This design was run with modified .lib files in place of the original ASAP7 PDK's. Gate delays, capacitances and power were changed (see the excerpt below), so these are not the results of the original ASAP7. The PDK's .lef, .gds and wire RC files are unchanged.

`config.mk`:
```
export PLATFORM = asap7
export DESIGN_NAME = bingo_engine
export DESIGN_NICKNAME = d
export VERILOG_FILES = /design/src/rtl/bingo_engine.sv
export SDC_FILE = /design/constraint.sdc
export NUM_CORES = 1
export LEC_CHECK = 0
export ABC_AREA = 1
export BUFFER_PORTS_ARGS = -buffer_cell BUFx2_ASAP7_75t_R
export CORE_MARGIN = 1.5
export CORE_UTILIZATION = 38
export CORNER = TC
export DETAILED_ROUTE_END_ITERATION = 16
export PLACE_DENSITY = 0.67
export SYNTH_ARGS = -nofsm -noshare
export SYNTH_HDL_FRONTEND = slang
export SYNTH_SLANG_ARGS = --single-unit
export TC_NLDM_LIB_FILES = /design/modified/asap7sc7p5t_AO_RVT_TT_nldm_211120.lib /design/modified/asap7sc7p5t_INVBUF_RVT_TT_nldm_220122.lib /design/modified/asap7sc7p5t_OA_RVT_TT_nldm_211120.lib /design/modified/asap7sc7p5t_SIMPLE_RVT_TT_nldm_211120.lib /design/modified/asap7sc7p5t_SEQ_RVT_TT_nldm_220123.lib
```
`constraint.sdc`:
```
# times in ps, capacitances in fF
create_clock -name clk -period 560 [get_ports clk]
set_clock_uncertainty 10 [all_clocks]
set_input_delay 28 -clock clk [delete_from_list [all_inputs] [get_ports clk]]
set_output_delay 28 -clock clk [all_outputs]
set_load 0.5 [all_outputs]
```
`src/rtl/bingo_engine.sv`:
```
// Bingo draw engine: scans the card RAM for each drawn number, marks hits, detects winners.
// Optional feature: define BINGO_REPEAT_REJECT_EN to reject numbers that were already drawn.
module bingo_engine #(
    parameter int DATA_WIDTH         = 8,
    parameter int NUM_PLAYERS        = 2,
    parameter int ENTRIES_PER_PLAYER = 8,
    parameter int ADDR_WIDTH         = 4,
    parameter int TICK_COUNT         = 50
) (
    input  logic                                      clk,
    input  logic                                      rst,
    input  logic                                      start_game,
    input  logic                                      next_edge,
    input  logic [DATA_WIDTH-1:0]                     guessed_number,
    input  logic [DATA_WIDTH-1:0]                     ram_read_number,
    output logic [ADDR_WIDTH-1:0]                     ram_addr,
    output logic                                      ram_write_en,
    output logic                                      ram_delete,
    output logic                                      enable_displays,
    output logic [NUM_PLAYERS*ENTRIES_PER_PLAYER-1:0] game_state,
    output logic [DATA_WIDTH-1:0]                     guessed_number_r,
    output logic                                      toggle_1s,
    output logic                                      endgame,
    output logic [NUM_PLAYERS-1:0]                    winner,
    output logic [7:0]                                guess_count,
    output logic                                      dup_guess
);

    localparam int TOTAL = NUM_PLAYERS * ENTRIES_PER_PLAYER;
    localparam logic [ADDR_WIDTH-1:0] LAST = ADDR_WIDTH'(TOTAL - 1);
    localparam int TW = (TICK_COUNT > 1) ? $clog2(TICK_COUNT) : 1;
    localparam logic [TW-1:0] TICK_MAX = TW'(TICK_COUNT - 1);

    typedef enum logic [2:0] {
        S_IDLE, S_WAIT, S_LOAD, S_READ, S_CMP, S_MARK, S_CHECK, S_DONE
    } state_t;

    state_t                  state_q, state_d;
    logic [ADDR_WIDTH-1:0]   addr_q, addr_d;
    logic [TOTAL-1:0]        gs_q, gs_d;
    logic [DATA_WIDTH-1:0]   gnr_q, gnr_d;
    logic [NUM_PLAYERS-1:0]  win_q, win_d;
    logic [NUM_PLAYERS-1:0]  full;
    logic [7:0]              gc_q, gc_d;
    logic [TW-1:0]           tick_q, tick_d;
    logic                    tog_q, tog_d;
`ifdef BINGO_REPEAT_REJECT_EN
    logic [2**DATA_WIDTH-1:0] hist_q, hist_d;
    logic                     dup_q, dup_d;
`endif

    always_comb begin
        state_d = state_q;
        addr_d  = addr_q;
        gs_d    = gs_q;
        gnr_d   = gnr_q;
        win_d   = win_q;
        gc_d    = gc_q;
        tick_d  = tick_q;
        tog_d   = tog_q;
`ifdef BINGO_REPEAT_REJECT_EN
        hist_d  = hist_q;
        dup_d   = 1'b0;
`endif
        for (int p = 0; p < NUM_PLAYERS; p++) begin
            full[p] = &gs_q[p*ENTRIES_PER_PLAYER +: ENTRIES_PER_PLAYER];
        end
        unique case (state_q)
            S_IDLE: if (start_game) state_d = S_WAIT;
            S_WAIT: begin
                if (tick_q == TICK_MAX) begin
                    tick_d = '0;
                    tog_d  = ~tog_q;
                end else begin
                    tick_d = tick_q + 1'b1;
                end
                if (next_edge) state_d = S_LOAD;
            end
            S_LOAD: begin
                gnr_d   = guessed_number;
                addr_d  = '0;
                state_d = S_READ;
`ifdef BINGO_REPEAT_REJECT_EN
                if (hist_q[guessed_number]) begin
                    dup_d   = 1'b1;
                    state_d = S_WAIT;
                end else begin
                    hist_d[guessed_number] = 1'b1;
                    gc_d = (gc_q == 8'hFF) ? gc_q : gc_q + 8'd1;
                end
`else
                gc_d = (gc_q == 8'hFF) ? gc_q : gc_q + 8'd1;
`endif
            end
            S_READ: state_d = S_CMP;
            S_CMP: begin
                if (ram_read_number == gnr_q) begin
                    state_d = S_MARK;
                end else if (addr_q == LAST) begin
                    state_d = S_CHECK;
                end else begin
                    addr_d  = addr_q + 1'b1;
                    state_d = S_READ;
                end
            end
            S_MARK: begin
                gs_d[addr_q] = 1'b1;
                if (addr_q == LAST) begin
                    state_d = S_CHECK;
                end else begin
                    addr_d  = addr_q + 1'b1;
                    state_d = S_READ;
                end
            end
            S_CHECK: begin
                win_d   = win_q | full;
                state_d = (|full) ? S_DONE : S_WAIT;
            end
            S_DONE: begin
                if (start_game) begin
                    gs_d    = '0;
                    win_d   = '0;
                    gc_d    = '0;
                    state_d = S_WAIT;
`ifdef BINGO_REPEAT_REJECT_EN
                    hist_d  = '0;
`endif
                end
            end
            default: state_d = S_IDLE;
        endcase
    end

    always_ff @(posedge clk) begin
        if (rst) begin
            state_q <= S_IDLE;
            addr_q  <= '0;
            gs_q    <= '0;
            gnr_q   <= '0;
            win_q   <= '0;
            gc_q    <= '0;
            tick_q  <= '0;
            tog_q   <= 1'b0;
`ifdef BINGO_REPEAT_REJECT_EN
            hist_q  <= '0;
            dup_q   <= 1'b0;
`endif
        end else begin
            state_q <= state_d;
            addr_q  <= addr_d;
            gs_q    <= gs_d;
            gnr_q   <= gnr_d;
            win_q   <= win_d;
            gc_q    <= gc_d;
            tick_q  <= tick_d;
            tog_q   <= tog_d;
`ifdef BINGO_REPEAT_REJECT_EN
            hist_q  <= hist_d;
            dup_q   <= dup_d;
`endif
        end
    end

    // Strobes are gated by rst so a reset landing on MARK never writes.
    assign ram_write_en     = (state_q == S_MARK) && !rst;
    assign ram_delete       = (state_q == S_MARK) && !rst;
    assign enable_displays  = (state_q == S_CMP);
    assign endgame          = (state_q == S_DONE);
    assign ram_addr         = addr_q;
    assign game_state       = gs_q;
    assign guessed_number_r = gnr_q;
    assign winner           = win_q;
    assign guess_count      = gc_q;
    assign toggle_1s        = tog_q;
`ifdef BINGO_REPEAT_REJECT_EN
    assign dup_guess        = dup_q;
`else
    assign dup_guess        = 1'b0;
`endif

endmodule

```
`asap7_excerpts/config.mk`:
```
# Some lines of asap7/config.mk
# The design's config.mk overrides what is set with ?=.
export DONT_USE_CELLS          = *x1p*_ASAP7* *xp*_ASAP7*
export DONT_USE_CELLS          += SDF* ICG*
export PLACE_DENSITY ?= 0.60
export MIN_ROUTING_LAYER       ?= M2
export MIN_CLK_ROUTING_LAYER   ?= M4
export MAX_ROUTING_LAYER       ?= M7
```
`asap7_excerpts/tech.lef`:
```
# Some lines of asap7/lef/asap7_tech_1x_201209.lef
LAYER M1
  TYPE ROUTING ;
  DIRECTION VERTICAL ;
  PITCH 0.036 ;
  WIDTH 0.018 ;
END M1
LAYER M2
  TYPE ROUTING ;
  DIRECTION HORIZONTAL ;
  WIDTH 0.018 ;
  PITCH 0.045 0.036 ;
END M2
LAYER M3
  TYPE ROUTING ;
  DIRECTION VERTICAL ;
  PITCH 0.036 ;
  WIDTH 0.018 ;
END M3
LAYER M4
  TYPE ROUTING ;
  DIRECTION HORIZONTAL ;
  PITCH 0.048 ;
  WIDTH 0.024 ;
END M4
LAYER M5
  TYPE ROUTING ;
  DIRECTION VERTICAL ;
  PITCH 0.048 ;
  WIDTH 0.024 ;
END M5
LAYER M6
  TYPE ROUTING ;
  DIRECTION HORIZONTAL ;
  PITCH 0.064 ;
  WIDTH 0.032 ;
END M6
LAYER M7
  TYPE ROUTING ;
  DIRECTION VERTICAL ;
  PITCH 0.064 ;
  WIDTH 0.032 ;
  TYPE ROUTING ;
  DIRECTION VERTICAL ;
END M7
# Some lines of asap7/lef/asap7sc7p5t_28_R_1x_220121a.lef
SITE asap7sc7p5t
  CLASS CORE ;
  SIZE 0.054 BY 0.270 ;
END asap7sc7p5t
```
`asap7_excerpts/setRC.tcl`:
```
# Some lines of asap7/setRC.tcl
# Resistance in kohm and capacitance in fF, per um of wire. Final timing uses extracted values instead.
set_layer_rc -layer M2 -resistance 4.62311E-02 -capacitance 1.84542E-01
set_layer_rc -layer M3 -resistance 3.63251E-02 -capacitance 1.53955E-01
set_layer_rc -layer M4 -resistance 2.03083E-02 -capacitance 1.89434E-01
set_layer_rc -layer M5 -resistance 1.93005E-02 -capacitance 1.71593E-01
set_layer_rc -layer M6 -resistance 1.18619E-02 -capacitance 1.76146E-01
set_layer_rc -layer M7 -resistance 1.25311E-02 -capacitance 1.47030E-01
set_wire_rc -signal -resistance 3.23151E-02 -capacitance 1.73323E-01
set_wire_rc -clock -resistance 5.13971E-02 -capacitance 1.44549E-01
```
`asap7_excerpts/modified/cells.lib`:
```
/* modified .lib: these are not the original PDK's values */
/* Excerpt of the modified library that the flow read. It holds, for a selection of cell families,
   the type with the most total area after synthesis of run 1. It also covers part of the worst
   setup path after synthesis of run 1. Delay tables are given for some arcs of that path, cut to
   the rows and columns near its slews and loads. Of an arc's conditions, only those that set its
   delay on the path are kept. The other tables are samples, cut to their first index points. Units
   and nominal conditions, the same in each file, are given once. Everything else is left out. */
/* /design/modified/asap7sc7p5t_AO_RVT_TT_nldm_211120.lib (modified) */
library (asap7sc7p5t_AO_RVT_TT_nldm_211120) {
  delay_model : table_lookup;
  capacitive_load_unit (1,ff);
  leakage_power_unit : "1pW";
  time_unit : "1ps";
  voltage_unit : "1V";
  nom_voltage : 0.7;
  lu_table_template (delay_template_7x7_x1) {
    variable_1 : input_net_transition;
    variable_2 : total_output_net_capacitance;
  }
  power_lut_template (power_template_7x7_x1) {
    variable_1 : input_transition_time;
    variable_2 : total_output_net_capacitance;
  }
  cell (AO21x1_ASAP7_75t_R) {
    area : 0.08748;
    pin (Y) {
      direction : output;
      function : "(A1 * A2) + (B)";
      timing () {
        related_pin : "B";
        timing_sense : positive_unate;
        timing_type : combinational;
        when : "(!A1 * A2)";
        cell_rise (delay_template_7x7_x1) {
          index_1 ("10, 20");
          index_2 ("0.72, 1.44");
          values ( \
            "17.0661, 20.4658", \
            "20.3313, 23.7414" \
          );
        }
      }
    }
    pin (A1) {
      direction : input;
      capacitance : 0.43926;
      rise_capacitance : 0.43926;
      fall_capacitance : 0.432508;
    }
    pin (A2) {
      direction : input;
      capacitance : 0.450316;
      rise_capacitance : 0.450316;
      fall_capacitance : 0.449992;
    }
    pin (B) {
      direction : input;
      capacitance : 0.450882;
      rise_capacitance : 0.445963;
      fall_capacitance : 0.450882;
    }
  }
  cell (AOI21x1_ASAP7_75t_R) {
    area : 0.11664;
    leakage_power () {
      value : 143.464;
    }
    pin (Y) {
      direction : output;
      function : "(!A1 * !B) + (!A2 * !B)";
      internal_power () {
        related_pin : "B";
        when : "(!A1 * !A2)";
        rise_power (power_template_7x7_x1) {
          index_1 ("5, 10");
          index_2 ("0.36, 0.72, 1.44");
          values ( \
            "0.164877, 0.167443, 0.170573", \
            "0.161143, 0.164334, 0.16722" \
          );
        }
      }
    }
    pin (A1) {
      direction : input;
      capacitance : 0.878891;
      rise_capacitance : 0.868076;
      fall_capacitance : 0.878891;
    }
    pin (A2) {
      direction : input;
      capacitance : 0.760998;
      rise_capacitance : 0.760998;
      fall_capacitance : 0.760347;
    }
    pin (B) {
      direction : input;
      capacitance : 0.896152;
      rise_capacitance : 0.896152;
      fall_capacitance : 0.894596;
    }
  }
}
/* /design/modified/asap7sc7p5t_INVBUF_RVT_TT_nldm_220122.lib (modified) */
library (asap7sc7p5t_INVBUF_RVT_TT_nldm_211120) {
  lu_table_template (delay_template_7x7_x1) {
    variable_1 : input_net_transition;
    variable_2 : total_output_net_capacitance;
  }
  power_lut_template (power_template_7x7_x1) {
    variable_1 : input_transition_time;
    variable_2 : total_output_net_capacitance;
  }
  cell (BUFx2_ASAP7_75t_R) {
    area : 0.0729;
    leakage_power () {
      value : 129.605;
    }
    pin (Y) {
      direction : output;
      function : "A";
    }
    pin (A) {
      direction : input;
      capacitance : 0.641135;
      rise_capacitance : 0.641135;
      fall_capacitance : 0.641076;
    }
  }
  cell (BUFx6f_ASAP7_75t_R) {
    area : 0.1458;
    pin (Y) {
      direction : output;
      function : "A";
      timing () {
        related_pin : "A";
        timing_sense : positive_unate;
        timing_type : combinational;
        cell_rise (delay_template_7x7_x1) {
          index_1 ("20, 40");
          index_2 ("2.88, 5.76, 11.52, 23.04");
          values ( \
            "31.3635, 35.1902, 41.9332, 54.557", \
            "39.2894, 43.2332, 50.0503, 62.7373" \
          );
        }
      }
    }
    pin (A) {
      direction : input;
      capacitance : 1.44344;
      rise_capacitance : 1.44203;
      fall_capacitance : 1.44344;
    }
  }
  cell (INVx1_ASAP7_75t_R) {
    area : 0.04374;
    leakage_power () {
      value : 53.2052;
    }
    pin (Y) {
      direction : output;
      function : "!A";
      internal_power () {
        related_pin : "A";
        rise_power (power_template_7x7_x1) {
          index_1 ("5, 10, 20");
          index_2 ("0.72, 1.44, 2.88");
          values ( \
            "0.110634, 0.113529, 0.115484", \
            "0.105776, 0.108507, 0.109343", \
            "0.104072, 0.105798, 0.10923" \
          );
        }
      }
    }
    pin (A) {
      direction : input;
      capacitance : 0.52074;
      rise_capacitance : 0.52074;
      fall_capacitance : 0.520503;
    }
  }
  cell (INVx2_ASAP7_75t_R) {
    area : 0.05832;
    pin (Y) {
      direction : output;
      function : "!A";
      timing () {
        related_pin : "A";
        timing_sense : negative_unate;
        timing_type : combinational;
        cell_fall (delay_template_7x7_x1) {
          index_1 ("10, 20, 40, 80");
          index_2 ("1.44, 2.88");
          values ( \
            "12.2072, 16.4317", \
            "16.0238, 21.6723", \
            "21.0417, 28.8487", \
            "27.4538, 38.2532" \
          );
        }
      }
    }
    pin (A) {
      direction : input;
      capacitance : 1.00196;
      rise_capacitance : 1.00196;
      fall_capacitance : 1.00095;
    }
  }
}
/* /design/modified/asap7sc7p5t_OA_RVT_TT_nldm_211120.lib (modified) */
library (asap7sc7p5t_OA_RVT_TT_nldm_211120) {
  lu_table_template (delay_template_7x7_x1) {
    variable_1 : input_net_transition;
    variable_2 : total_output_net_capacitance;
  }
  cell (OA21x2_ASAP7_75t_R) {
    area : 0.10206;
    leakage_power () {
      value : 229.39;
    }
    pin (Y) {
      direction : output;
      function : "(A1 * B) + (A2 * B)";
      timing () {
        related_pin : "A1";
        timing_sense : positive_unate;
        timing_type : combinational;
        cell_rise (delay_template_7x7_x1) {
          index_1 ("5, 10");
          index_2 ("1.44, 2.88, 5.76");
          values ( \
            "36.3904, 42.753, 53.7963", \
            "39.0143, 45.3725, 56.4022" \
          );
        }
      }
    }
    pin (A1) {
      direction : input;
      capacitance : 0.482575;
      rise_capacitance : 0.476016;
      fall_capacitance : 0.482575;
    }
    pin (A2) {
      direction : input;
      capacitance : 0.508855;
      rise_capacitance : 0.508014;
      fall_capacitance : 0.508855;
    }
    pin (B) {
      direction : input;
      capacitance : 0.498209;
      rise_capacitance : 0.498209;
      fall_capacitance : 0.491647;
    }
  }
}
/* /design/modified/asap7sc7p5t_SIMPLE_RVT_TT_nldm_211120.lib (modified) */
library (asap7sc7p5t_SIMPLE_RVT_TT_nldm_211120) {
  lu_table_template (delay_template_7x7_x1) {
    variable_1 : input_net_transition;
    variable_2 : total_output_net_capacitance;
  }
  cell (AND2x2_ASAP7_75t_R) {
    area : 0.08748;
    pin (Y) {
      direction : output;
      function : "(A * B)";
      timing () {
        related_pin : "B";
        timing_sense : positive_unate;
        timing_type : combinational;
        cell_rise (delay_template_7x7_x1) {
          index_1 ("5, 10, 20");
          index_2 ("1.44, 2.88, 5.76");
          values ( \
            "38.1932, 45.3094, 57.7064", \
            "41.4527, 48.5554, 60.9083", \
            "47.4575, 54.5077, 66.8973" \
          );
        }
      }
    }
    pin (A) {
      direction : input;
      capacitance : 0.425327;
      rise_capacitance : 0.425327;
      fall_capacitance : 0.413691;
    }
    pin (B) {
      direction : input;
      capacitance : 0.463163;
      rise_capacitance : 0.462902;
      fall_capacitance : 0.463163;
    }
  }
  cell (AND3x1_ASAP7_75t_R) {
    area : 0.08748;
    leakage_power () {
      value : 87.6612;
    }
    pin (Y) {
      direction : output;
      function : "(A * B * C)";
    }
    pin (A) {
      direction : input;
      capacitance : 0.518984;
      rise_capacitance : 0.51841;
      fall_capacitance : 0.518984;
    }
    pin (B) {
      direction : input;
      capacitance : 0.486653;
      rise_capacitance : 0.486653;
      fall_capacitance : 0.476169;
    }
    pin (C) {
      direction : input;
      capacitance : 0.486015;
      rise_capacitance : 0.486015;
      fall_capacitance : 0.474564;
    }
  }
  cell (NAND2x1_ASAP7_75t_R) {
    area : 0.08748;
    leakage_power () {
      value : 110.395;
    }
    pin (Y) {
      direction : output;
      function : "(!A) + (!B)";
      timing () {
        related_pin : "A";
        timing_sense : negative_unate;
        timing_type : combinational;
        cell_rise (delay_template_7x7_x1) {
          index_1 ("5, 10, 20");
          index_2 ("0.72, 1.44");
          values ( \
            "20.7542, 26.6826", \
            "24.185, 30.308", \
            "31.5014, 37.509" \
          );
        }
      }
    }
    pin (A) {
      direction : input;
      capacitance : 1.0892;
      rise_capacitance : 1.0892;
      fall_capacitance : 1.04937;
    }
    pin (B) {
      direction : input;
      capacitance : 1.08936;
      rise_capacitance : 1.08773;
      fall_capacitance : 1.08936;
    }
  }
  cell (NOR2x1_ASAP7_75t_R) {
    area : 0.08748;
    leakage_power () {
      value : 107.502;
    }
    pin (Y) {
      direction : output;
      function : "(!A * !B)";
      timing () {
        related_pin : "A";
        timing_sense : negative_unate;
        timing_type : combinational;
        cell_rise (delay_template_7x7_x1) {
          index_1 ("20, 40");
          index_2 ("0.72, 1.44, 2.88");
          values ( \
            "21.2938, 26.3806, 35.4105", \
            "26.44, 32.5676, 43.2144" \
          );
        }
      }
    }
    pin (A) {
      direction : input;
      capacitance : 1.17159;
      rise_capacitance : 1.12758;
      fall_capacitance : 1.17159;
    }
    pin (B) {
      direction : input;
      capacitance : 1.1901;
      rise_capacitance : 1.1901;
      fall_capacitance : 1.18721;
    }
  }
  cell (OR3x1_ASAP7_75t_R) {
    area : 0.08748;
    leakage_power () {
      value : 96.8108;
    }
    pin (Y) {
      direction : output;
      function : "(A) + (B) + (C)";
      timing () {
        related_pin : "A";
        timing_sense : positive_unate;
        timing_type : combinational;
        cell_rise (delay_template_7x7_x1) {
          index_1 ("5, 10, 20");
          index_2 ("0.72, 1.44, 2.88");
          values ( \
            "16.7639, 20.6199, 27.9477", \
            "18.8753, 22.724, 30.0633", \
            "22.4978, 26.3558, 33.7032" \
          );
        }
      }
    }
    pin (A) {
      direction : input;
      capacitance : 0.461377;
      rise_capacitance : 0.461377;
      fall_capacitance : 0.459741;
    }
    pin (B) {
      direction : input;
      capacitance : 0.431388;
      rise_capacitance : 0.42256;
      fall_capacitance : 0.431388;
    }
    pin (C) {
      direction : input;
      capacitance : 0.431611;
      rise_capacitance : 0.421959;
      fall_capacitance : 0.431611;
    }
  }
  cell (TIELOx1_ASAP7_75t_R) {
    area : 0.04374;
    leakage_power () {
      value : 1.35758;
    }
    pin (L) {
      direction : output;
      function : "0";
    }
  }
  cell (XNOR2x2_ASAP7_75t_R) {
    area : 0.16038;
    leakage_power () {
      value : 309.863;
    }
    pin (Y) {
      direction : output;
      function : "(A * B) + (!A * !B)";
      timing () {
        related_pin : "A";
        timing_sense : positive_unate;
        timing_type : combinational;
        when : "B";
        cell_rise (delay_template_7x7_x1) {
          index_1 ("5, 10");
          index_2 ("1.44, 2.88");
          values ( \
            "30.388, 35.5164", \
            "31.9902, 37.1179" \
          );
        }
      }
    }
    pin (A) {
      direction : input;
      capacitance : 1.10883;
      rise_capacitance : 1.10397;
      fall_capacitance : 1.10883;
    }
    pin (B) {
      direction : input;
      capacitance : 1.072;
      rise_capacitance : 1.072;
      fall_capacitance : 0.952778;
    }
  }
}
/* /design/modified/asap7sc7p5t_SEQ_RVT_TT_nldm_220123.lib (modified) */
library (asap7sc7p5t_SEQ_RVT_TT_nldm_220123) {
  lu_table_template (delay_template_7x7) {
    variable_1 : input_net_transition;
    variable_2 : total_output_net_capacitance;
  }
  power_lut_template (passive_power_template_7x1) {
    variable_1 : input_transition_time;
  }
  cell (DFFHQNx1_ASAP7_75t_R) {
    area : 0.2916;
    leakage_power () {
      value : 337.713;
    }
    pin (QN) {
      direction : output;
      function : "IQN";
      timing () {
        related_pin : "CLK";
        timing_sense : non_unate;
        timing_type : rising_edge;
        cell_fall (delay_template_7x7) {
          index_1 ("5, 10, 20");
          index_2 ("2.88, 5.76, 11.52");
          values ( \
            "83.1123, 100.633, 129.724", \
            "85.5632, 103.085, 132.168", \
            "90.1756, 107.702, 136.795" \
          );
        }
      }
    }
    pin (CLK) {
      direction : input;
      capacitance : 0.384536;
      rise_capacitance : 0.384318;
      fall_capacitance : 0.384536;
      internal_power () {
        when : "(!D * !QN)";
        fall_power (passive_power_template_7x1) {
          index_1 ("5, 10");
          values ( \
            "0.470546, 0.467732" \
          );
        }
      }
    }
    pin (D) {
      direction : input;
      capacitance : 0.452646;
      rise_capacitance : 0.452646;
      fall_capacitance : 0.450122;
    }
    ff (IQN,IQNN) {
      clocked_on : "CLK";
      next_state : "!D";
    }
  }
}
```
# results with the modified .lib
# Yosys cells after proc, flatten, opt, wreduce, memory -nomap -nowiden
# Index checks and enable logic that the tools add are counted.
[word_totals]
reg_bits = 48
latch_bits = 0
ramBits = 0
rom_bits = 0
in_bits = 20
out_inout_bits = 44
mem_count = 0
[classes]
add_sub_neg = 3
mul = 0
div = 0
n_lt_le_gt_ge = 2
eq_ne = 16
n_shift = 0
n_mux = 19
bitwise = 3
reduce_logical = 18
[ops]
columns = ["cell", "count"]
rows = [
  ["$pmux 16 s2", 1],
  ["$pmux 3 s7", 1],
  ["$mux 16", 1],
  ["$mux 8", 2],
  ["$or 16x16->16", 1],
  ["$pmux 8 s2", 1],
  ["$reduce_and 8->1", 2],
  ["$mux 3", 5],
  ["$eq 3x3->1 const B", 4],
  ["$pmux 4 s3", 1],
  ["$reduce_and 2->1", 5],
  ["$add 8x1->8 const B", 1],
  ["$eq 8x8->1", 1],
  ["$eq 8x8->1 const B", 1],
  ["$mux 4", 2],
  ["$ne 2x2->1 const B", 4],
  ["$add 6x1->6 const B", 1],
  ["$eq 3x2->1 const B", 2],
  ["$eq 6x6->1 const B", 1],
  ["$mux 6", 1],
  ["$reduce_bool 2->1", 3],
  ["$lt 4x5->1 const B", 1],
  ["$add 4x1->4 const B", 1],
  ["$demux 1 s4", 1],
  ["15 further kinds", 17],
]

# Logic depth before layout (Yosys ltp)
# Gate-level depths: netlist of run 1.
[depth]
word_depth = 6
ltp_mapped = 10
depth_no_buf = 10

# Worst setup path after synthesis of run 1
# OpenSTA, ideal clock, no wires.
[synth_timing]
path_kind = "flip-flop to flip-flop"
startpoint = "register state_q[0]"
endpoint = "register tick_q[3]"
setup_ps = 29.8
arrival_ps = 338.7
setup_slack_ps = 181.5
stages_incl_launch_ff = 8
path_buffers = 1
synth_period_minus_slack_ps = 378.5
path_cell_list = "DFFHQNx1 -> INVx4 -> AND3x1 -> BUFx6f -> INVx2 -> NOR2x1 -> AO21x1 -> AND2x2"
[synth_via]
elab_chain_cells = 1
[synth_lines]
columns = ["item", "line_no", "rtl"]
rows = [
  ["start: declaration", "38", "state_t state_q, state_d;"],
  ["start signal: assignment", "149", "state_q <= state_d;"],
  ["$eq 3x1->1", "68", "unique case (state_q)"],
  ["end signal: assignment", "155", "tick_q <= tick_d;"],
  ["end: declaration", "45", "logic [TW-1:0] tick_q, tick_d;"],
]
# No other way between the ends.
# A chain may end at the register's enable or synchronous reset.

# Worst setup path in the final report of run 1
[layout_timing]
startpoint = "register state_q[1]"
endpoint = "output port ram_write_en"
[layout_via]
elab_chain_cells = 2
[layout_lines]
columns = ["item", "line_no", "rtl"]
rows = [
  ["$eq 3x3->1", "165", "assign ram_write_en = (state_q == S_MARK) && !rst;"],
  ["$logic_and 1x1->1", "165", ""],
  ["end: declaration", "17", "output logic ram_write_en,"],
]
# No other way between the ends.

# Use of the excerpt's cells after synthesis of run 1
[synth_cell_usage]
columns = ["cell", "count", "total_area_um2"]
rows = [
  ["DFFHQNx1", 48, 13.997],
  ["AOI21x1", 43, 5.016],
  ["INVx1", 84, 3.674],
  ["OA21x2", 29, 2.960],
  ["NAND2x1", 27, 2.362],
  ["NOR2x1", 27, 2.362],
  ["AO21x1", 19, 1.662],
  ["OR3x1", 19, 1.662],
  ["AND3x1", 15, 1.312],
  ["XNOR2x2", 8, 1.283],
  ["BUFx2", 10, 0.729],
  ["INVx2", 8, 0.467],
  ["AND2x2", 4, 0.350],
  ["BUFx6f", 2, 0.292],
  ["TIELOx1", 1, 0.044],
  ["types not in the excerpt (14)", 52, 6.444],
  ["all cells", 396, 44.615],
]

# Worst setup path after synthesis of run 1, arc by arc
# OpenSTA, ideal clock, no wires.
[synth_launch]
path_kind = "flip-flop to flip-flop"
launch_clock_arrival_ps = 0.0
[synth_arcs]
columns = ["cell", "pins", "edge_in_out", "input_slew_ps", "output_load_fF", "arc_delay_ps", "out_arrival_ps"]
rows = [
  ["DFFHQNx1", "CLK->QN", "rise->fall", 0.0, 4.26, 89.0, 89.0],
  ["INVx4", "A->Y", "fall->rise", 61.5, 4.70, 36.3, 125.3],
  ["AND3x1", "A->Y", "rise->rise", 42.0, 1.44, 69.2, 194.5],
  ["BUFx6f", "A->Y", "rise->rise", 39.4, 8.26, 45.9, 240.4],
  ["INVx2", "A->Y", "rise->fall", 27.3, 2.52, 22.7, 263.1],
  ["NOR2x1", "A->Y", "fall->rise", 24.5, 0.45, 20.4, 283.5],
  ["AO21x1", "B->Y", "rise->rise", 17.5, 0.46, 18.3, 301.8],
  ["AND2x2", "B->Y", "rise->rise", 10.6, 0.45, 36.9, 338.7],
]
[synth_path_end]
arrival_ps = 338.7
required_time_ps = 520.2
setup_slack_ps = 181.5

# results with the modified .lib
==> impl_metrics.toml, run 1 <==
[global_route]
grt_use_total_pct = 5.55
overflow = 0
grt_pass1_vias = 3117
grt_pass1_wl_um = 1440
grt_max_degree = 23

[timing]
period_share_pct = 86.7
hold_viol_final = 0
finalCriticalPeriod_ps = 485
slew_viol_final = 0
worst_pin_slew_ps = 242
max_freq_mhz = 2060
setup_viol_count_final = 0
finalSetupTns_ps = 0
setup_slack_ps = 74.6
rsz0062_at_grt = "false"
slew_headroom_pct = 24.2

[synthesis]
ys_types = 29
synth_compound_area_share_pct = 28.5
syn_area_per_cell_sq_um = 0.113
yosys.area_share.simple_pct = 22.9
netlist_instances = 396
synth_ff_type = "DFFHQNx1"
synth.top_cell.area_share_pct = 31.4
synthAdderAreaFrac_pct = 0
syn_nets = 416
synthesis.area_sq_um = 44.6
synth_comb_area_leader = "compound AO/OA/AOI/OAI gates"
synth_xor_area_share_pct = 3.95
ys_seq_area_share_pct = 31.4
synth-seq-cells = 48
post-synth-top-area-cell = "DFFHQNx1"
async_reset_ff_share_pct = 0
yosys.cell_count.top_type = "INVx1"
yosysWarnings = 1
ys_top_cells_by_count = "84 x INVx1, 48 x DFFHQNx1, 43 x AOI21x1"
ys_top_cells_by_area = "DFFHQNx1 31%, AOI21x1 11%, INVx1 8.2%"

[placement]
hpwl_um = 690
post-place-ws_ps = 88.4
gp_congestion = 0.522
port_buffers = 62

[worst_setup_path]
path_buf_inv = 2
path_cells = "INVx2 -> NOR2x1 -> AND3x1 -> BUFx2"
regToRegEndpoint = "ram_addr[2]$_SDFFE_PP0P_"
critPathLaunchType = "flip-flop"
rrSetupSlack_ps = 77
worstPathArrival_ps = 447
cpLargestDelayFamily = "simple AND/OR/NAND/NOR gates"
cp-end-kind = "output port"
cp_max_fo = 7
cp.required_ps = 522
startpoint = "state_q[1]$_SDFFE_PP0P_"
path_class = "reg2out"
reg2reg_depth = 7
cp_slowest_stage_delay_ps = 108
crit_path_end = "ram_write_en"
timing.rr.start = "state_q[2]$_SDFFE_PP0P_"
cp.depth = 4
cp_slowest_cell = "DFFHQNx1"

[min_path]
hp-class = "in2reg"
min-delay-start = "start_game"

[cells_and_area]
seq_area_sq_um = 14.0
drive_gt1_share_pct = 33.1
fin_nets = 481
antenna_cells = 0
fillCellCount = 617
syn_to_final_growth_pct = 15.8
multi_input_area_sq_um = 24.7

[floorplanning]
ios = 64
start_util_pct = 39.2
placeableCoreArea_sq_um = 114
dieArea_sq_um = 191
rows = 39
fp.dieH_um = 13.8
die_w_um = 13.8

[clock_tree]
htreeDepth = 2
cts_tree = "done"
cts.clk_slew.worst_paths_ps = 39
cts_buffer_depth = 2
cts-root-buf = "BUFx4"
clock-sinks = 48
numCtsBuffers = 5
cts_setup_buffers = 0
ctsResizeCount = 0
insertion_delay_ps = 95

[detailed_routing]
wl_um = 867
drc = 0
dr_total_vias = 3253
wl_m3_um = 417
drtPass1Iterations = 2
dr_wl_m4_um = 46
viasPerCell = 6.02
avgRoutedWirePerCell_um = 1.61
drtIter0Drc = 68
wl_m2_um = 369
ant_nets = 0

[flow_run]
maxCapViolations = 0

[power_and_ir_drop]
irDropWorstVdd_mv = 1.56
p_per_area_nw_per_um2 = 4730
leakage_nw = 56.5

[outcome]
status = "completed"
## worst reg2reg max path, stage by stage, from the launching register on
cell      delay (ps)
DFFHQNx1         118
INVx2             41
OR3x1             85
INVx2             94
AOI21x1           30
AO31x2            39
OR2x2             36
AOI21x1           12
## repair_timing
action	CTS	global route
hold endpoints to repair	28	0
hold buffers	11	0
setup endpoints to repair	0	0
## how the worst min path moves through the flow
stage | to | depth (start not counted)
6_report | guess_count[7]$_SDFFE_PP0P_ | 4
5_1_grt | guessed_number_r[1]$_SDFFE_PP0P_ | 4
4_1_cts | guessed_number_r[5]$_SDFFE_PP0P_ | 4
3_5_place_dp | game_state[2]$_SDFFE_PP0P_ | 1
3_3_place_gp | game_state[8]$_SDFFE_PP0P_ | 1
2_1_floorplan | winner[0]$_SDFFE_PP0P_ | 1
## registers in the layout (all words and copies together), names as in the netlist
register,count
game_state,16
guess_count,8
guessed_number_r,8
ram_addr,4
state_q,3
tick_q,6
toggle_1s,1
winner,2
## final cells by class
type,count,area share [%]
Clock inverter,2,0.226
Clock buffer,6,1.21
Tap cell,78,4.40
Timing Repair Buffer,74,10.5
Inverter,97,8.75
Tie cell,1,0.0847
Multi-Input combinational cell,234,47.8
Sequential cell,48,27.1
## power by group
| part | internal (mW) | leakage (nW) | switching, mW |
|---|---|---|---|
| Sequential | 0.0989 | 15.5 | 0.0124 |
| Clock | 0.0151 | 0.803 | 0.0291 |
| Combinational | 0.0371 | 40.1 | 0.0520 |
## stage by stage
stage,cell area (sq um),util (%),hold slack (ps),std cells,power [mW]
floorplan,44.6,-,58.0,396,0.190
global placement,50.1,44.1,60.0,521,0.203
detailed placement,50.1,44.1,60.5,521,0.204
CTS,51.7,45.4,14.9,540,0.247
global route,51.7,45.4,13.8,540,0.256
finish,51.7,45.4,15.0,540,0.245
## cell families after synthesis
family	count (synthesis)
XOR/XNOR	11
buffers and inverters	113
AND/OR/NAND/NOR	113
AO/OA/AOI/OAI	110
other	1
flip-flops	48
## cells in the final DEF, fill, tap and decap left out, types with 2 or more instances in the layout
cell      count
DFFHQNx1     48
AND3x1       15
NOR2x1       27
OA21x2       29
AO21x2        2
XNOR2x2       8
INVx2         8
BUFx2        73
AO21x1       19
OR4x1         9
BUFx4         5
AOI21x1      43
AOI211x1     10
NOR2x2        2
AO31x2        2
OR2x2         8
AND2x2        4
OAI21x1       3
NAND2x1      27
INVx1        85
INVx3         5
OR3x1        19
AOI22x1       2
XOR2x2        3
## per-layer routing
layer	track usage (%)	part of all wire [%]	vias to the layer above
M6	0	0	0
M1	-	-	1381
M5	1.72	3.9	0
M7	0	0	-
M2	12.4	43	1703
M4	1.53	5.3	42
M3	11.3	48	127
Power figures use the tool's default switching activity.
==> run 2: changes to the inputs <==
ABC_AREA = unset   (was 1)
PLACE_DENSITY = 0.68   (was 0.67)
# results with the modified .lib
==> run 2 against run 1 <==
Against the previous run:
- synthesized cell count down 24%
- die area down 13%
- combinational power down 59%
- first-iteration DRC count up 16%
==> impl_metrics.toml, run 2 <==
[cells_and_area]
final_cell_mix = "82 x BUFx2, 48 x INVx1, 48 x DFFHQNx1"
largest_reg_flops = 16
layout_commonest_cell = "BUFx2"
antenna_cells = 0
fin_area_sq_um = 43.7
drive_gt1_share_pct = 42.1
fin_nets = 382
fillCellCount = 507
syn_to_final_growth_pct = 17.2

[clock_tree]
insertion_delay_ps = 97
clock-sinks = 48
cts-root-buf = "BUFx2"
cts_buffer_depth = 2
cts.clk_slew.worst_paths_ps = 69
cts_tree = "done"
holdBufCountCts = 15
cts_setup_buffers = 0
ctsResizeCount = 0
numCtsBuffers = 5
htreeDepth = 2

[power_and_ir_drop]
seqPwrFrac_pct = 55.3
irDropWorstVdd_mv = 1.38
intPower_mw = 0.117
leakage_nw = 48.2
p_per_area_nw_per_um2 = 4030
switchingPower_mw = 0.0586
combPwrFrac_pct = 20.9
swShare_pct = 33.3
clock_power_share_pct = 23.8

[worst_setup_path]
worstPathArrival_ps = 441
cp_slowest_cell = "DFFHQNx1"
path_cells = "NOR2x1 -> AND3x1 -> BUFx2"
cpLargestDelayFamily = "simple AND/OR/NAND/NOR gates"
critPathLaunchType = "flip-flop"
path_buf_inv = 1
cp_slowest_stage_delay_ps = 143
cp-end-kind = "output port"
cp.required_ps = 522
path_class = "reg2out"
cp_max_fo = 13

[synthesis]
netlist_instances = 302
syn_area_per_cell_sq_um = 0.124
synth_ff_type = "DFFHQNx1"
yosysWarnings = 1
ys_top_cells_by_area = "DFFHQNx1 38%, INVx1 5.6%, BUFx2 4.3%"
ys_types = 31
post-synth-top-area-cell = "DFFHQNx1"
synth.top_cell.area_share_pct = 37.5
ys_top_cells_by_count = "48 x DFFHQNx1, 48 x INVx1, 22 x BUFx2"
syn_nets = 322
synthesis.area_sq_um = 37.3
synth-seq-cells = 48
async_reset_ff_share_pct = 0
ys_seq_area_share_pct = 37.5

[detailed_routing]
wl_um = 754
dr_total_vias = 2713
drc = 0
drtPass1Iterations = 3
dr_wl_m4_um = 53
drtIter0Drc = 79
ant_nets = 0
avgRoutedWirePerCell_um = 1.73
wl_m3_um = 368
viasPerCell = 6.24
wl_m2_um = 288

[timing]
setup_viol_count_final = 0
finalCriticalPeriod_ps = 479
slew_headroom_pct = 55.0
worst_pin_slew_ps = 144
finalSetupTns_ps = 0
period_share_pct = 85.5
hold_viol_final = 0
slew_viol_final = 0
setup_slack_ps = 81.0
max_freq_mhz = 2090
rsz0062_at_grt = "false"

[global_route]
grt_use_total_pct = 5.62
grt_max_degree = 17
grt_pass1_wl_um = 1230
grt_pass1_vias = 2707
overflow = 0

[floorplanning]
dieArea_sq_um = 167
start_util_pct = 38.8
fp.dieH_um = 12.9
rows = 36
placeableCoreArea_sq_um = 96.1
ios = 64
die_w_um = 12.9

[flow_run]
maxCapViolations = 0

[placement]
place_area_sq_um = 42.0
post-place-ws_ps = 93.7
gp_congestion = 0.546
port_buffers = 62
hpwl_um = 587

[outcome]
status = "completed"

[min_path]
hp-class = "in2reg"
==> run 2: cell types whose count changed after synthesis, sizes merged, moves of 6 or more <==
cell	before	now
INV	97	51
AOI21	43	10
OA21	29	9
NAND2	28	11
NOR2	29	15
OA211	0	13
AND2	4	16
BUF	16	27
AO21	21	11
OAI22	0	8
XOR2	3	10
AOI211	10	4
OR3	19	13
XNOR2	8	2
==> run 2: power by group through the flow <==
stage | clock, mW | sequential [mW] | combinational, mW
finish | 0.0418 | 0.0973 | 0.0368
detailed placement | 0 | 0.101 | 0.0347
global route | 0.0455 | 0.0980 | 0.0391
floorplan | 0 | 0.0978 | 0.0322
global placement | 0 | 0.101 | 0.0345
CTS | 0.0425 | 0.0972 | 0.0370
==> run 2: final timing paths <==
| kind | startpoint | end | slack [ps] | cells past startpoint |
|---|---|---|---|---|
| worst min register to register | game_state[5]$_SDFFE_PP0P_ | game_state[5]$_SDFFE_PP0P_ | 64 | 1 |
| worst max-delay path | state_q[0]$_SDFFE_PP0P_ | ram_write_en | 81 | 3 |
| worst max register to register | state_q[0]$_SDFFE_PP0P_ | game_state[10]$_SDFFE_PP0P_ | 82 | 5 |
| worst min-delay path | rst | game_state[12]$_SDFFE_PP0P_ | 4 | 3 |
==> run 2: cell type report <==
cell class                      instances  area [sq um]  share of cell area [%]
Tie cell                                1        0.0437                   0.100
Clock buffer                            5         0.365                   0.834
Sequential cell                        48          14.0                    32.0
Tap cell                               72          2.10                    4.80
Inverter                               51          2.32                    5.30
Multi-Input combinational cell        175          18.7                    42.9
Timing Repair Buffer                   80          5.88                    13.4
Clock inverter                          3         0.277                   0.634
==> run 2: cell families after synthesis <==
group           synth area share, %
compound gates                 20.8
xor+xnor                       5.16
buf+inv                        12.2
flops                          37.5
other cells                   0.117
simple gates                   24.3
==> run 2: stage by stage <==
stage	utilization, %	total power, mW	cells	hold slack (ps)
floorplan	-	0.130	302	33.3
global placement	43.7	0.135	412	64.4
detailed placement	43.7	0.136	412	65.7
CTS	45.5	0.177	435	3.30
global route	45.5	0.183	435	2.20
finish	45.5	0.176	435	3.79
==> run 2: layer usage <==
layer	track usage, %	part of all wire [%]	up-vias
M7	0	0	-
M6	0	0	0
M5	2.34	5.7	0
M4	1.84	7.0	46
M3	11.3	49	124
M2	12.0	38	1430
M1	-	-	1113
==> run 2: worst register-to-register path: stages (launching register included) <==
cell and delay (ps):
DFFHQNx1 143, NOR2x1 82, NAND2x1 102, OR3x1 63
OAI22x1 29, AND2x2 57
==> run 3: changes to the inputs <==
PLACE_DENSITY = 0.73   (was 0.68)
# results with the modified .lib
==> run 3 against run 2 <==
Against the previous run:
- cell count decreased by 0.23%
- die area unchanged
- via count decreased by 1.0%
- clock-buffer cell count increased by 1
- fmax increased by 0.98%
- power increased by 3.5%
- flip-flop and latch count unchanged
- sequential power about the same
- design area increased by 0.30%
- largest cell class unchanged
==> impl_metrics.toml, run 3 (synthesis gave the netlist of run 2 again) <==
[detailed_routing]
drtIter0Drc = 58
top_layer = "M5"
drtPass1Iterations = 4
dr_total_vias = 2685
ant_nets = 0
wl_m3_um = 348
avgRoutedWirePerCell_um = 1.68
viasPerCell = 6.19
wl_um = 727
drc = 0
wl_m2_um = 270
dr_wl_m4_um = 72

[clock_tree]
clock-sinks = 48
cts_buffer_depth = 2
cts_tree = "done"
cts-root-buf = "BUFx2"
cts_setup_buffers = 0
insertion_delay_ps = 96
ctsResizeCount = 0
cts.clk_slew.worst_paths_ps = 68
numCtsBuffers = 5
htreeDepth = 2

[cells_and_area]
largest_reg_flops = 16
final_cell_mix = "81 x BUFx2, 48 x INVx1, 48 x DFFHQNx1"
drive_gt1_share_pct = 42.0
stdcell_count = 434
fin_util_pct = 45.6
syn_to_final_growth_pct = 17.5
antenna_cells = 0
fin_nets = 381
layout_commonest_cell = "BUFx2"

[global_route]
grt_pass1_wl_um = 1170
grt_use_total_pct = 5.34
grt_pass1_vias = 2659
grt_max_degree = 20
overflow = 0

[floorplanning]
placeableCoreArea_sq_um = 96.1
dieArea_sq_um = 167
start_util_pct = 38.8
rows = 36
ios = 64
die_w_um = 12.9
fp.dieH_um = 12.9

[timing]
worst_pin_slew_ps = 199
rsz0062_at_grt = "false"
finalCriticalPeriod_ps = 474
setup_slack_ps = 85.7
max_freq_mhz = 2110
setup_viol_count_final = 0
slew_headroom_pct = 37.7
slew_viol_final = 0
hold_viol_final = 0
finalSetupTns_ps = 0
period_share_pct = 84.7

[worst_setup_path]
critPathLaunchType = "flip-flop"
cp-end-kind = "output port"
cp.required_ps = 522
worstPathArrival_ps = 436
cp_slowest_stage_delay_ps = 139
reg2reg_depth = 6
cp_slowest_cell = "DFFHQNx1"
cp_max_fo = 13
path_class = "reg2out"
path_cells = "NOR2x1 -> AND3x1 -> BUFx2"

[placement]
gp_congestion = 0.541
hpwl_um = 581
post-place-ws_ps = 97.4
port_buffers = 62
place_inst = 412

[min_path]
min_delay_path_depth = 3
hp-class = "in2reg"

[outcome]
status = "completed"

[power_and_ir_drop]
p_per_area_nw_per_um2 = 4150
irDropWorstVdd_mv = 1.71
leakage_nw = 48.5

[flow_run]
maxCapViolations = 0
## run 3: cell count changes in the layout (fill, tap and decap cells not counted)
cell     previous run  this run
BUFx16f             0         1
BUFx2              82        81
INVx3               0         1
INVx4               2         1
INVx5               2         1
## run 3: per-layer routing
metal  track usage, %  vias to the layer above
M7                  0                        -
M6                  0                        0
M5               1.77                        0
M4               1.99                       51
M3               10.9                      165
M2               11.4                     1358
M1                  -                     1111
## run 3: power by group
part	switching, mW	total [mW]	internal, mW
combinational	0.0191	0.0366	0.0175
sequential	0.00707	0.0971	0.0900
clock	0.0313	0.0484	0.0171
total	0.0574	0.182	0.125
## run 3: final timing paths
check	startpoint	to	slack, ps
hold reg to reg	game_state[1]$_SDFFE_PP0P_	game_state[1]$_SDFFE_PP0P_	64
setup / recovery	state_q[0]$_SDFFE_PP0P_	ram_delete	86
setup reg to reg	state_q[1]$_SDFFE_PP0P_	guess_count[5]$_SDFFE_PP0P_	87
hold / removal	rst	game_state[4]$_SDFFE_PP0P_	6
## run 3: worst max-delay path, delay by kind of cell (launching register included)
family | cells | cell delay [ps]
buf+inv | 1 | 44
simple gates | 2 | 155
flops | 1 | 139
## run 3: timing repair
action	in CTS	in global routing
endpoints found under the setup margin	0	0
endpoints found under the hold margin	24	0
hold buffers	14	0
## run 3: layout make-up
type	instances	area, sq um
multi-input cells	175	18.7
well taps	72	2.10
fillers	484	52.2
clock buffers	6	0.685
repair buffers	79	5.80
clock inverters	2	0.160
tie cells	1	0.0437
flip-flops and latches	48	14.0
inverters	51	2.32
## run 3: per-stage QoR
stage	hold slack (ps)	instance area [sq um]	power [mW]
2_1_floorplan	33.3	37.3	0.130
3_3_place_gp	64.7	42.0	0.136
3_5_place_dp	65.2	42.0	0.136
4_1_cts	3.62	43.8	0.183
5_1_grt	1.63	43.8	0.189
6_report	6.00	43.8	0.182
